==> src/rtl/ps2_host_tx_pkg.sv <==
// Shared PS/2 definitions: host-transmit FSM states, timing defaults, command bytes.
// Also used by the keyboard decoder.
package ps2_pkg;

    typedef enum logic [2:0] {
        S_IDLE,
        S_INHIBIT,
        S_START,
        S_SEND,
        S_ACK,
        S_RELEASE
    } host_state_e;

    localparam int unsigned INHIBIT_CYCLES_DEF = 10000;    // 100 us at 100 MHz
    localparam int unsigned TIMEOUT_CYCLES_DEF = 2000000;  // 20 ms at 100 MHz

    localparam logic [7:0] CMD_SET_LEDS = 8'hED;
    localparam logic [7:0] CMD_RESET    = 8'hFF;
    localparam logic [7:0] CMD_ENABLE   = 8'hF4;

    // PS/2 frames carry odd parity over the data byte
    function automatic logic odd_parity(input logic [7:0] d);
        return ~^d;
    endfunction

endpackage

==> src/rtl/ps2_host_tx_if.sv <==
// Command handshake and frame status between a requester and ps2_host_tx.
interface ps2_host_tx_if;
    logic       send_valid;
    logic [7:0] send_data;
    logic       send_ready;
    logic       busy;
    logic       done;
    logic       ack_error;

    modport master (output send_valid, send_data, input send_ready, busy, done, ack_error);
    modport slave  (input send_valid, send_data, output send_ready, busy, done, ack_error);
endinterface

==> src/rtl/ps2_host_tx_line_sync.sv <==
// 2-FF synchronizers for the raw PS/2 clock and data lines plus clock falling-edge detect.
module ps2_line_sync (
    input  logic clock,
    input  logic reset,
    input  logic ps2_clock,
    input  logic ps2_data,
    output logic clock_s,
    output logic data_s,
    output logic clock_fall
);
    // bit 0 = clock line, bit 1 = data line; idle bus level is 1
    logic [1:0] meta;
    logic [1:0] sync;
    logic       clock_prev;

    always_ff @(posedge clock or posedge reset) begin
        if (reset) begin
            meta       <= 2'b11;
            sync       <= 2'b11;
            clock_prev <= 1'b1;
        end else begin
            meta       <= {ps2_data, ps2_clock};
            sync       <= meta;
            clock_prev <= sync[0];
        end
    end

    assign clock_s    = sync[0];
    assign data_s     = sync[1];
    assign clock_fall = clock_prev & ~sync[0];
endmodule

==> src/rtl/ps2_host_tx.sv <==
// PS/2 host-to-device command transmitter: inhibit, request-to-send, 8 data + parity + stop, ACK.
// Optional frame watchdog enabled by defining PS2_HOST_TX_TIMEOUT_EN.
module ps2_host_tx
    import ps2_pkg::*;
#(
    parameter int unsigned INHIBIT_CYCLES = INHIBIT_CYCLES_DEF,
    parameter int unsigned TIMEOUT_CYCLES = TIMEOUT_CYCLES_DEF
) (
    input  logic          clock,
    input  logic          reset,
    input  logic          ps2_clock,
    input  logic          ps2_data,
    output logic          ps2_clock_oe,
    output logic          ps2_data_oe,
    ps2_host_tx_if.slave  host
);
    localparam int CNT_W = $clog2(INHIBIT_CYCLES + 1);

    host_state_e state;
    logic [CNT_W-1:0] cnt;
    logic [3:0]       bit_idx;
    logic [7:0]       data_q;
    logic             parity_q;
    logic             ack_q;
    logic             ready_q, busy_q, done_q, err_q;
    logic             clock_s, data_s, clock_fall;

    ps2_line_sync u_sync (
        .clock      (clock),
        .reset      (reset),
        .ps2_clock  (ps2_clock),
        .ps2_data   (ps2_data),
        .clock_s    (clock_s),
        .data_s     (data_s),
        .clock_fall (clock_fall)
    );

`ifdef PS2_HOST_TX_TIMEOUT_EN
    localparam int WD_W = $clog2(TIMEOUT_CYCLES + 1);
    logic [WD_W-1:0] wd;
`endif

    always_ff @(posedge clock or posedge reset) begin
        if (reset) begin
            state        <= S_IDLE;
            ps2_clock_oe <= 1'b0;
            ps2_data_oe  <= 1'b0;
            ready_q      <= 1'b1;
            busy_q       <= 1'b0;
            done_q       <= 1'b0;
            err_q        <= 1'b0;
            cnt          <= '0;
            bit_idx      <= '0;
            data_q       <= '0;
            parity_q     <= 1'b0;
            ack_q        <= 1'b0;
`ifdef PS2_HOST_TX_TIMEOUT_EN
            wd           <= '0;
`endif
        end else begin
            done_q <= 1'b0;
            case (state)
                S_IDLE: begin
                    ps2_clock_oe <= 1'b0;
                    ps2_data_oe  <= 1'b0;
                    // ready is held low through the done cycle, so no same-cycle re-accept
                    ready_q      <= 1'b1;
                    if (host.send_valid && ready_q) begin
                        data_q       <= host.send_data;
                        parity_q     <= odd_parity(host.send_data);
                        cnt          <= '0;
                        ps2_clock_oe <= 1'b1;
                        ready_q      <= 1'b0;
                        busy_q       <= 1'b1;
                        state        <= S_INHIBIT;
                    end
                end
                S_INHIBIT: begin
                    if (cnt == CNT_W'(INHIBIT_CYCLES - 1)) begin
                        ps2_data_oe <= 1'b1;
                        state       <= S_START;
                    end else begin
                        cnt <= cnt + 1'b1;
                    end
                end
                S_START: begin
                    // release clock with data held low: start bit / request-to-send
                    ps2_clock_oe <= 1'b0;
                    bit_idx      <= '0;
                    state        <= S_SEND;
                end
                S_SEND: begin
                    if (clock_fall) begin
                        bit_idx <= bit_idx + 1'b1;
                        if (bit_idx < 4'd8) begin
                            ps2_data_oe <= ~data_q[bit_idx[2:0]];
                        end else if (bit_idx == 4'd8) begin
                            ps2_data_oe <= ~parity_q;
                        end else begin
                            ps2_data_oe <= 1'b0;
                            state       <= S_ACK;
                        end
                    end
                end
                S_ACK: begin
                    if (clock_fall) begin
                        ack_q <= data_s;
                        state <= S_RELEASE;
                    end
                end
                S_RELEASE: begin
                    if (clock_s && data_s) begin
                        done_q <= 1'b1;
                        err_q  <= ack_q;
                        busy_q <= 1'b0;
                        state  <= S_IDLE;
                    end
                end
                default: state <= S_IDLE;
            endcase

`ifdef PS2_HOST_TX_TIMEOUT_EN
            // watchdog overrides the case above when the device stops clocking
            if (state == S_SEND || state == S_ACK || state == S_RELEASE) begin
                if (clock_fall) begin
                    wd <= '0;
                end else if (wd == WD_W'(TIMEOUT_CYCLES - 1)) begin
                    wd           <= '0;
                    ps2_clock_oe <= 1'b0;
                    ps2_data_oe  <= 1'b0;
                    done_q       <= 1'b1;
                    err_q        <= 1'b1;
                    busy_q       <= 1'b0;
                    state        <= S_IDLE;
                end else begin
                    wd <= wd + 1'b1;
                end
            end else begin
                wd <= '0;
            end
`endif
        end
    end

    assign host.send_ready = ready_q;
    assign host.busy       = busy_q;
    assign host.done       = done_q;
    assign host.ack_error  = err_q;
endmodule

==> src/flat_wrapper.sv <==
// flat-port wrapper written by rule: the top's interface ports become plain ports
module ps2_host_tx_flat import ps2_pkg::*;
#(
    parameter int unsigned INHIBIT_CYCLES = INHIBIT_CYCLES_DEF,
    parameter int unsigned TIMEOUT_CYCLES = TIMEOUT_CYCLES_DEF
)
  (clock, reset, ps2_clock, ps2_data, ps2_clock_oe, ps2_data_oe, host_send_valid, host_send_data, host_send_ready, host_busy, host_done, host_ack_error);
  ps2_host_tx_if host_i ();
  input  logic clock;
  input  logic reset;
  input  logic ps2_clock;
  input  logic ps2_data;
  output logic ps2_clock_oe;
  output logic ps2_data_oe;
  input wire logic [$bits(host_i.send_valid)-1:0] host_send_valid;
  input wire logic [$bits(host_i.send_data)-1:0] host_send_data;
  output wire logic [$bits(host_i.send_ready)-1:0] host_send_ready;
  output wire logic [$bits(host_i.busy)-1:0] host_busy;
  output wire logic [$bits(host_i.done)-1:0] host_done;
  output wire logic [$bits(host_i.ack_error)-1:0] host_ack_error;
  assign host_i.send_valid = host_send_valid;
  assign host_i.send_data = host_send_data;
  assign host_send_ready = host_i.send_ready;
  assign host_busy = host_i.busy;
  assign host_done = host_i.done;
  assign host_ack_error = host_i.ack_error;
  ps2_host_tx #(.INHIBIT_CYCLES(INHIBIT_CYCLES), .TIMEOUT_CYCLES(TIMEOUT_CYCLES)) u_core (.clock(clock), .reset(reset), .ps2_clock(ps2_clock), .ps2_data(ps2_data), .ps2_clock_oe(ps2_clock_oe), .ps2_data_oe(ps2_data_oe), .host(host_i));
endmodule
==> config.mk <==
export PLATFORM = ihp-sg13g2
export DESIGN_NAME = ps2_host_tx_flat
export DESIGN_NICKNAME = d
export VERILOG_FILES = /design/src/rtl/ps2_host_tx_pkg.sv /design/src/rtl/ps2_host_tx_if.sv /design/src/rtl/ps2_host_tx_line_sync.sv /design/src/rtl/ps2_host_tx.sv /design/src/flat_wrapper.sv
export SDC_FILE = /design/constraint.sdc
export NUM_CORES = 1
export LEC_CHECK = 0
export BUFFER_PORTS_ARGS = -buffer_cell sg13g2_buf_4
export CAP_MARGIN = 15
export CORE_MARGIN = 20
export CORE_UTILIZATION = 25
export CTS_BUF_LIST = sg13g2_buf_4 sg13g2_buf_8
export CTS_CLUSTER_SIZE = 4
export DETAILED_ROUTE_END_ITERATION = 8
export PLACE_DENSITY_LB_ADDON = 0.05
export SLEW_MARGIN = 20
export SYNTH_ARGS = -nofsm -noshare
export SYNTH_HDL_FRONTEND = slang
export SYNTH_SLANG_ARGS = --single-unit
export TNS_END_PERCENT = 20
==> constraint.sdc <==
create_clock -name clock -period 1.8 [get_ports clock]
set_input_delay 0.36 -clock clock [delete_from_list [all_inputs] [get_ports clock]]
set_output_delay 0.36 -clock clock [all_outputs]
set_load 0.02 [all_outputs]
**Word-level counts from Yosys, hierarchy flattened**

Index checks and enable logic that the tools add are counted.

- Input bits: 13
- Logic and storage cells: 83
- Register bits: 42

- Multiplexer cells: 28
- Add/sub/neg operators: 2
- Equal/unequal tests: 15
- Order comparisons: 2
- Reduce and logical (&&, ||, !) cells: 17
- Bitwise gates (word level): 4

Operator list:

| operator | count |
|---|---|
| $mux 14 | 2 |
| $pmux 14 s2 | 1 |
| $mux 3 | 7 |
| $pmux 3 s6 | 1 |
| $add 14x1->14 const B | 1 |
| $eq 14x14->1 const B | 1 |
| $mux 1 | 11 |
| $ne 2x1->1 const B | 5 |
| $reduce_and 3->1 | 3 |
| $pmux 4 s2 | 1 |
| $reduce_and 2->1 | 4 |
| $reduce_bool 2->1 | 4 |
| $reduce_xnor 8->1 | 1 |
| $reduce_and 7->1 | 1 |
| $eq 3x2->1 const B | 2 |
| $eq 3x3->1 const B | 2 |
| $ne 2x2->1 const B | 3 |
| $add 4x1->4 const B | 1 |
| $eq 4x4->1 const B | 1 |
| $lt 3x4->1 const B | 1 |
| $lt 4x4->1 const B | 1 |
| $mux 4 | 1 |
| $pmux 1 s2 | 2 |
| $bmux 1 s3 | 1 |
| 7 further kinds | 10 |

**Depth between registers and ports, before layout**

Gate-level depths: netlist (run 1).

- Depth after elaboration: 6
- Mapped depth: 7

**Hierarchy**

From an unflattened synthesis (run 1), not the netlist that was laid out.

- Cell total of the unflattened synthesis: 201
- Area total of the unflattened synthesis: 3768.5 um2

By module, submodules not included:

| module | times used | area an instance (um2) | cells each |
|---|---|---|---|
| ps2_host_tx | 1 | 3483.6 | 190 |
| ps2_line_sync | 1 | 284.9 | 11 |

**Worst setup path after synthesis (run 1)**

Ideal clock, no wire load.

- Path type: register to register
- Start point: register u_core.cnt[0]
- End point: register u_core.cnt[13]
- Stages on the path, launching flop included: 7
- Path buffers: 0
- Data arrival time: 1089 ps
- Clock period less this slack: 1215 ps
- Setup time: 126 ps
- Slack: 585 ps
- Cell sequence: dfrbpq_1 > nand4_1 > nor4_2 > and4_2 > nand3_1 > or3_1 > a21oi_1

- Longest elaborated chain between the ends: 3
- Elaborated cells between the ends (all ways): 6
- Those cells by class: 1 x add/sub; 2 x eq/ne; 2 x mux; 1 x reduce/logical

Ends and longest elaborated chain:

| what | RTL line | RTL |
|---|---|---|
| start, declared | ps2_host_tx.sv:20 | `logic [CNT_W-1:0] cnt;` |
| start signal, assigned | ps2_host_tx.sv:83 | `cnt <= cnt + 1'b1;` |
| $add 14x1->14 / $eq 14x14->1 (equally long branches) | ps2_host_tx.sv:83, ps2_host_tx.sv:79 |  |
| $mux 14 / $ne 2x2->1 (equally long branches) | n/a |  |
| $pmux 14 s2 / $reduce_and 3->1 (equally long branches) | n/a |  |

Parallel ways exist; a longest one is shown, timed or not. The select of a mux whose other input is x is not followed.
A chain may end at the register's enable or synchronous reset.

**Worst setup path after layout (run 1)**

- Start point: register u_core.state[0]
- End point: register u_core.cnt[13]

- Longest elaborated chain between the ends: 3
- Elaborated cells between the ends (all ways): 7
- Those cells by class: 3 x eq/ne; 1 x mux; 3 x reduce/logical

Ends and longest elaborated chain:

| what | RTL line | RTL |
|---|---|---|
| start, declared | ps2_host_tx.sv:19 | `host_state_e state;` |
| start signal, assigned | ps2_host_tx.sv:45 | `state <= S_IDLE;` |
| start signal, assigned | ps2_host_tx.sv:75 | `state <= S_INHIBIT;` |
| start signal, assigned | ps2_host_tx.sv:81 | `state <= S_START;` |
| $eq 3x1->1 / $logic_not 3->1 (equally long branches) | ps2_host_tx.sv:62 | `case (state)` |
| $ne 2x2->1 (no line), or another cell as far along | n/a |  |
| $reduce_and 3->1 (no line) | n/a |  |

Parallel ways exist; a longest one is shown, timed or not.

==> results_dict.tcl, run 1 <==
set metrics [dict create \
    wire_per_inst_um 26.2 \
    hold_class "flip-flop to flip-flop" \
    synth_area_leaders "dfrbpq_1 56%, mux2_1 7.9%, nor2_1 4.1%, xnor2_1 4.0%, o21ai_1 3.7%" \
    status "finished, final reports clean" \
    netlist_top_cells_count "42 x dfrbpq_1, 21 x nor2_1, 16 x mux2_1, 15 x o21ai_1, 14 x nand3_1" \
    tightest_slew_ns 0.236 \
    hold_buffers 0 \
    swShare_pct 25.2 \
    fin_tns_setup_ns 0 \
    ys_seq_elements 42 \
    first_global_vias 1582 \
    n_antenna_cell 0 \
    ant_nets 0 \
    pwr-share-clk_pct 13.9 \
    critical_path_buf_inv_count 2 \
    syn-cell-area_um2 3670 \
    syn_to_final_growth_pct 14.4 \
    final_util_pct 29.6 \
    io_pins 19 \
    start_kind "flip-flop" \
    die-area_um2 26000 \
    grt_pass1_wl_mm 10.3 \
    path_class "flip-flop to flip-flop" \
    yosysWarnings 1 \
    p_switching_mw 0.755 \
    postCtsSetupBuffers 0 \
    rsz0062_at_grt "false" \
    ir_drop_mv 4.39 \
    p_int_mw 2.24 \
    seq_area_frac_synth_pct 56.0 \
    fp.dieW_um 161 \
    hold_violations 0 \
    syn_nets 209 \
    crit_chain "buf_1 > inv_1 > nor4_2 > and4_2 > nand3_1 > or3_1 > a21oi_1" \
    cp-end-kind "flip-flop" \
    via_per_inst 5.96 \
    grt_usage_pct 3.62 \
    path_clk_slew_ns 0.05 \
    syn_area_per_cell_um2 18.7 \
    htreeDepth 3 \
    slew_headroom_pct 90.6 \
    ctsLongestPathBuffers 2 \
    fin_area_um2 4200 \
    drtIter0Drc 59 \
    std_cell_rows 31 \
    crit_slowest_cell "and4_2" \
    synth_top_area_share_pct 56.0 \
    initial_utilization_pct 25.9 \
    overflow 0 \
    antenna_found_initial 0 \
    dr.pass1.iters 4 \
    crit_fanout 5 \
    setup_viol 0 \
    place_area_um2 4040 \
    num_vias 1436 \
    critPathArrivalTime_ns 1.54 \
    grt_max_degree 9 \
    seqPwrFrac_pct 60.3 \
    wl_mm 6.32 \
    cts_tree "done" \
    clk_latency_ns 0.23 \
    cts_buffers 9 \
    post-route-period-util_pct 79.4 \
    max-cap-violations 0 \
    leakage_nw 640 \
    required_ns 1.91 \
    taps 0 \
    drc 0 \
    cts_sinks 42 \
    core_area_um2 14200 \
    nFillCells 953 \
    portBuffers 18 \
    place_hpwl_mm 4.88 \
    yosys_most_used_dff "dfrbpq_1" \
    drive_gt1_share_pct 12.9 \
    fp.dieH_um 161 \
    p_per_area_nw_per_um2 712 \
    gp_congestion 0.474 \
    min_period_ns 1.43 \
    final_nets 250 \
    dp_cells 226 \
    fmax_mhz 699 \
    max_stage_delay_ns 0.26 \
    cts_resized 0 \
    yosysMostFrequentCell "dfrbpq_1" \
    slew_violations 0 \
    cp_top_family "simple AND/OR/NAND/NOR gates" \
    final_cells 241 \
    drv_fanout 0 \
    comb_power_share_pct 25.8 \
    synth_cells 196 \
    synth_top_area_cell "dfrbpq_1" \
    synth_cell_types 28 \
    root_buffer "buf_4" \
    fin_skew_ns 0.00554 \
]
==> state kept, by name (all words and copies together) (netlist names) <==
signal and count:
u_core.u_sync.meta 2, u_core.parity_q 1, u_core.cnt 14, u_core.u_sync.sync 2, u_core.host.busy 1, u_core.state 3
u_core.data_q 8, u_core.ps2_clock_oe 1, u_core.ps2_data_oe 1, u_core.bit_idx 4, u_core.ack_q 1, u_core.u_sync.clock_prev 1
u_core.host.ack_error 1, u_core.host.send_ready 1, u_core.host.done 1
==> through the flow <==
stage | worst slack [ns] | hold WS (ns) | power, mW
global route | 0.245 | 0.206 | 3.18
floorplan | 0.500 | 0.184 | 2.35
global placement | 0.386 | 0.185 | 2.61
detailed placement | 0.391 | 0.188 | 2.61
CTS | 0.370 | 0.200 | 3.04
finish | 0.370 | 0.198 | 2.99
==> kinds of logic after synthesis <==
family,after synthesis,share of synthesized area (%)
AO/OA/AOI/OAI,28,7.40
flip-flops,42,56.0
XOR/XNOR,17,6.72
multiplexers,17,8.94
buffers and inverters,17,2.86
AND/OR/NAND/NOR,75,18.1
==> cell type report <==
class / count / area (µm²) / area share (%)
clock buffer: 9 / 131 / 3.11
multi-input combinational: 137 / 1510 / 36.0
timing repair buffer: 36 / 410 / 9.76
inverter: 11 / 59.9 / 1.42
clock inverter: 6 / 32.7 / 0.777
sequential: 42 / 2060 / 49.0
==> worst paths after layout <==
kind | startpoint | end | slack, ns | cells after the start
max in group asynchronous | reset | u_core.cnt[10]$_DFFE_PP0P_ | 0.92 | 4
max reg2reg | u_core.state[0]$_DFFE_PP0P_ | u_core.cnt[13]$_DFFE_PP0P_ | 0.37 | 7
max | u_core.state[0]$_DFFE_PP0P_ | u_core.cnt[13]$_DFFE_PP0P_ | 0.37 | 7
min in group asynchronous | reset | u_core.cnt[2]$_DFFE_PP0P_ | 0.43 | 2
min reg2reg | u_core.u_sync.meta[1]$_DFF_PP1_ | u_core.u_sync.sync[1]$_DFF_PP1_ | 0.20 | 0
min | u_core.u_sync.meta[1]$_DFF_PP1_ | u_core.u_sync.sync[1]$_DFF_PP1_ | 0.20 | 0
==> power by group through the flow <==
stage	combinational, mW	clock (mW)	sequential [mW]
after detailed placement	0.781	0	1.83
after global routing	0.863	0.480	1.84
after floorplan	0.570	0	1.78
after global placement	0.780	0	1.83
after CTS	0.788	0.440	1.81
final	0.772	0.417	1.80
==> worst register-to-register path: stages, from the launching register on <==
cell and delay (ns):
dfrbpq_1 0.22, buf_1 0.13, inv_1 0.11, nor4_2 0.19, and4_2 0.26, nand3_1 0.15, or3_1 0.16, a21oi_1 0.07
==> per-layer routing <==
layer	vias to the layer above	track usage [%]	routed length [µm]
Metal4	0	0	33
Metal3	10	5.73	2740
Metal5	-	0	0
Metal2	630	9.17	3540
Metal1	796	-	-
==> placed cells by master (no fill, tap or decap), types with 2 or more instances in the layout <==
cell type,instances
nor2b_1,6
dfrbpq_1,42
nand4_1,2
buf_4,27
buf_1,16
nor4_1,3
xnor2_1,10
mux2_1,16
o21ai_1,15
nor3_1,2
inv_1,17
a22oi_1,3
nor2_1,21
xor2_1,7
a21o_1,2
a21oi_1,7
nand2b_1,6
nand3_1,14
nand2_1,13
and2_1,2
Power figures use the tool's default switching activity.
==> run 2, diff against run 1 <==
==> constraint.sdc (replaced) <==
create_clock -name clock -period 1.25 [get_ports clock]
set_input_delay 0.25 -clock clock [delete_from_list [all_inputs] [get_ports clock]]
set_output_delay 0.25 -clock clock [all_outputs]
set_load 0.02 [all_outputs]
==> results_dict.tcl, run 2 (same netlist as run 1, synthesis figures left out) <==
set metrics [dict create \
    status "complete, but fails checks" \
    violations "setup timing" \
    cts_tree "done" \
    critPathArrivalTime_ns 1.37 \
    slew_headroom_pct 90.3 \
    preCtsSetupSlack_ns -0.0378 \
    fp.dieH_um 161 \
    drc 0 \
    timing.rr.start "u_core.cnt[3]$_DFFE_PP0P_" \
    final_cells 261 \
    post-route-period-util_pct 102 \
    path_clk_slew_ns 0.05 \
    required_ns 1.35 \
    fp.dieW_um 161 \
    fmax_mhz 785 \
    place_area_um2 4170 \
    root_buffer "buf_4" \
    grt_max_degree 9 \
    ir_drop_mv 19.4 \
    syn_to_final_growth_pct 20.1 \
    dp_cells 242 \
    hold_slack_ns 0.138 \
    tightest_slew_ns 0.243 \
    n_antenna_cell 0 \
    core_area_um2 14200 \
    overflow 0 \
    cp-end-kind "flip-flop" \
    path_class "flip-flop to flip-flop" \
    final_nets 270 \
    largest-register "u_core.cnt" \
    fin_area_um2 4410 \
    htreeDepth 3 \
    ant_nets 0 \
    gp_congestion 0.478 \
    via_per_inst 5.95 \
    portBuffers 18 \
    fin_skew_ns 0.00638 \
    start_kind "flip-flop" \
    initial_utilization_pct 25.9 \
    drive_gt1_share_pct 18.0 \
    reg.largest.list "u_core.cnt (14), u_core.data_q (8), u_core.bit_idx (4)" \
    hold_violations 0 \
    place_hpwl_mm 4.96 \
    largest_register_ffs 14 \
    cts_buffers 9 \
    hold_class "input port to flip-flop" \
    io_pins 19 \
    ctsLongestPathBuffers 2 \
    hold_end "u_core.u_sync.meta[0]$_DFF_PP1_" \
    dr_wl_metal4_um 60 \
    min_period_ns 1.27 \
    max-cap-violations 0 \
    std_cell_rows 31 \
    first_global_vias 1637 \
    metal3WireLength_mm 2.71 \
    wl_mm 6.58 \
    grt_usage_pct 3.66 \
    r2r_cells 7 \
    drv_fanout 0 \
    cts_sinks 42 \
    p_per_area_nw_per_um2 1010 \
    drtIter0Drc 64 \
    antenna_found_initial 0 \
    reg2reg_setup_slack_ns -0.02 \
    setup_viol 2 \
    grt_pass1_wl_mm 10.5 \
    hp-start "ps2_clock" \
    dr.pass1.iters 4 \
    die-area_um2 26000 \
    num_vias 1552 \
    clk_latency_ns 0.23 \
    setup_ws_ns -0.0240 \
    leakage_nw 626 \
    layout_commonest_cell "dfrbpq_1" \
    wl_metal2_mm 3.80 \
    slew_violations 0 \
    layout_common_cells "41 x dfrbpq_1, 29 x buf_1, 28 x buf_4" \
    rr_endpoint "u_core.cnt[13]$_DFFE_PP0P_" \
    rsz0062_at_grt "true" \
    taps 0 \
    p_total_mw 4.45 \
    crit_fanout 3 \
    final_util_pct 31.1 \
    holdPathStages 2 \
    fin_tns_setup_ns -0.0277 \
    wire_per_inst_um 25.2 \
]
## run 2: critical path, cell delays in order, from the launching register on
cell,delay [ns]
dfrbpq_1,0.19
nand4_1,0.13
buf_2,0.12
nor4_2,0.12
and4_2,0.22
nand3_1,0.15
or3_1,0.17
a21oi_1,0.07
## run 2: power by group
group | switching (mW) | internal [mW]
logic | 0.617 | 0.653
registers | 0.209 | 2.38
clock network | 0.315 | 0.279
## run 2: repair_timing
item / CTS / global route
setup buffers: 0 / 4
setup endpoints to repair: 10 / 24
hold buffers: 0 / 0
pin swaps: 1 / 10
gates resized for setup: 0 / 10
## run 2: cell type report
cell class	instances	area (µm²)
fillers	959	9760
flip-flops and latches	42	2060
multi-input cells	137	1560
repair buffers	56	573
clock buffers	9	131
inverters	11	59.9
clock inverters	6	32.7
## run 2: per-layer routing
| metal | GRT usage, % | vias up | part of all wire [%] |
|---|---|---|---|
| Metal1 | - | 832 | - |
| Metal2 | 9.24 | 712 | 58 |
| Metal3 | 5.81 | 8 | 41 |
| Metal4 | 0 | 0 | 0.91 |
| Metal5 | 0 | - | 0 |
## run 2: how the worst max path moves through the flow
| stage | start | end |
|---|---|---|
| CTS | u_core.cnt[3]$_DFFE_PP0P_ | u_core.ps2_data_oe$_DFFE_PP0P_ |
| global placement | host_send_valid | u_core.cnt[11]$_DFFE_PP0P_ |
| floorplan | u_core.cnt[0]$_DFFE_PP0P_ | u_core.cnt[13]$_DFFE_PP0P_ |
| detailed placement | host_send_valid | u_core.cnt[8]$_DFFE_PP0P_ |
| finish | u_core.cnt[3]$_DFFE_PP0P_ | u_core.cnt[13]$_DFFE_PP0P_ |
| global route | u_core.cnt[2]$_DFFE_PP0P_ | u_core.cnt[13]$_DFFE_PP0P_ |
==> run 3, diff against run 2 <==
--- a/config.mk
+++ b/config.mk
@@ -5,6 +5,7 @@
 export SDC_FILE = /design/constraint.sdc
 export NUM_CORES = 1
 export LEC_CHECK = 0
+export ABC_AREA = 1
 export BUFFER_PORTS_ARGS = -buffer_cell sg13g2_buf_4
 export CAP_MARGIN = 15
 export CORE_MARGIN = 20
==> results_dict.tcl, run 3 <==
set metrics [dict create \
    taps 0 \
    hold_buffers 0 \
    rsz0062_at_grt "true" \
    cp-end-kind "flip-flop" \
    dr.pass1.iters 4 \
    core_area_um2 14200 \
    reg.largest.list "u_core.cnt (14), u_core.data_q (8), u_core.bit_idx (4)" \
    synth_area_leaders "dfrbpq_1 55%, nand2_1 6.6%, nor2_1 5.5%, mux2_1 4.4%, inv_1 4.1%" \
    initial_utilization_pct 26.1 \
    syn_nets 241 \
    grt_pass1_wl_mm 10.7 \
    dr_wl_metal4_um 39 \
    drc 0 \
    wl_metal2_mm 3.10 \
    layout_commonest_cell "dfrbpq_1" \
    fin_skew_ns 0.00316 \
    fp.dieH_um 162 \
    first_global_vias 1749 \
    antenna_found_initial 0 \
    critPathArrivalTime_ns 1.29 \
    slew_headroom_pct 91.6 \
    status "finished, final reports clean" \
    synth_cells 228 \
    cts_resized 0 \
    hold_class "input port to flip-flop" \
    n_antenna_cell 0 \
    final_cells 287 \
    std_cell_rows 31 \
    gp_congestion 0.480 \
    cts_tree "done" \
    crit_fanout 4 \
    cts_buffers 9 \
    num_vias 1606 \
    cts_sinks 42 \
    fin_area_um2 4410 \
    clk_latency_ns 0.23 \
    tightest_slew_ns 0.210 \
    max-cap-violations 0 \
    reg2reg_setup_slack_ns 0.07 \
    syn_area_per_cell_um2 16.3 \
    htreeDepth 3 \
    wire_per_inst_um 22.9 \
    final_nets 296 \
    die-area_um2 26200 \
    dp_cells 272 \
    synth_top_area_cell "dfrbpq_1" \
    largest-register "u_core.cnt" \
    leakage_nw 629 \
    start_kind "flip-flop" \
    setup_viol 0 \
    p_per_area_nw_per_um2 983 \
    io_pins 19 \
    yosysMostFrequentCell "dfrbpq_1" \
    root_buffer "buf_4" \
    ir_drop_mv 9.73 \
    post-route-period-util_pct 94.5 \
    postCtsSetupBuffers 0 \
    via_per_inst 5.60 \
    syn-cell-area_um2 3710 \
    grt_usage_pct 3.74 \
    drv_fanout 0 \
    syn_to_final_growth_pct 18.7 \
    path_class "flip-flop to flip-flop" \
    min_period_ns 1.18 \
    wl_mm 6.58 \
    ys_seq_elements 42 \
    netlist_top_cells_count "42 x dfrbpq_1, 34 x nand2_1, 28 x inv_1, 28 x nor2_1, 16 x o21ai_1" \
    path_clk_slew_ns 0.04 \
    synth_cell_types 28 \
    ctsLongestPathBuffers 2 \
    ant_nets 0 \
    hold_violations 0 \
    grt_max_degree 9 \
    portBuffers 18 \
    drive_gt1_share_pct 18.5 \
    slew_violations 0 \
    synth_top_area_share_pct 55.4 \
    yosys_most_used_dff "dfrbpq_1" \
    largest_register_ffs 14 \
    overflow 0 \
    yosysWarnings 1 \
    drtIter0Drc 51 \
    seq_area_frac_synth_pct 55.4 \
    required_ns 1.36 \
    place_hpwl_mm 5.07 \
    fmax_mhz 847 \
    layout_common_cells "42 x dfrbpq_1, 34 x inv_1, 33 x nand2_1" \
    metal3WireLength_mm 3.44 \
    hold_slack_ns 0.133 \
    fp.dieW_um 162 \
    place_area_um2 4230 \
]
[run 3: cells by family after synthesis]
logic type,synth area share (%)
AO/OA/AOI/OAI,7.62
XOR/XNOR,2.74
buffers and inverters,5.91
flip-flops,55.4
multiplexers,4.40
AND/OR/NAND/NOR,23.9
[run 3: cell type report]
cell class | instances | area [µm²]
clock inverters | 6 | 32.7
multi-input cells | 151 | 1450
clock buffers | 9 | 131
repair buffers | 47 | 552
flip-flops and latches | 42 | 2060
inverters | 32 | 189
fillers | 971 | 9820
[run 3: final timing paths]
kind                                                      start                         endpoint  cells after the start
worst max-delay path                  u_core.cnt[2]$_DFFE_PP0P_       u_core.cnt[10]$_DFFE_PP0P_                     11
worst min-delay path                                  ps2_clock  u_core.u_sync.meta[0]$_DFF_PP1_                      2
worst max register to register        u_core.cnt[2]$_DFFE_PP0P_       u_core.cnt[10]$_DFFE_PP0P_                     11
worst min register to register  u_core.u_sync.meta[1]$_DFF_PP1_  u_core.u_sync.sync[1]$_DFF_PP1_                      0
max in group asynchronous                                 reset     u_core.host.busy$_DFFE_PP0P_                      4
min in group asynchronous                                 reset     u_core.data_q[3]$_DFFE_PP0P_                      2
[run 3: power breakdown]
group	switching (mW)	internal, mW	total (mW)
registers	0.159	2.34	2.50
logic	0.658	0.565	1.22
clock network	0.330	0.279	0.610
total	1.15	3.19	4.34
[run 3: worst max-delay path, cell delays in order (launching register included)]
cell and delay, ns:
dfrbpq_1 0.20, nand2_1 0.05, inv_1 0.06, nand2_1 0.09, buf_1 0.09, nor2_1 0.10
inv_1 0.06, a21oi_2 0.11, nand2_2 0.10, nor2b_1 0.10, nor2_1 0.05, nor2_1 0.07
[run 3: metal layers]
layer	global-route usage (%)	part of all wire, %	vias to the layer above
Metal1	-	-	886
Metal2	8.46	47	713
Metal3	6.69	52	7
Metal4	0	0.59	0
Metal5	0	0	-
[run 3: metrics by stage]
stage	TNS [ns]	power, mW	setup WS, ns	utilization [%]
floorplan	0	3.27	0.0600	-
global placement	0	3.80	0.0847	29.8
detailed placement	0	3.78	0.0944	29.8
CTS	0	4.40	0.0637	30.9
global route	-0.0302	4.63	-0.0247	31.0
finish	0	4.34	0.0692	31.0
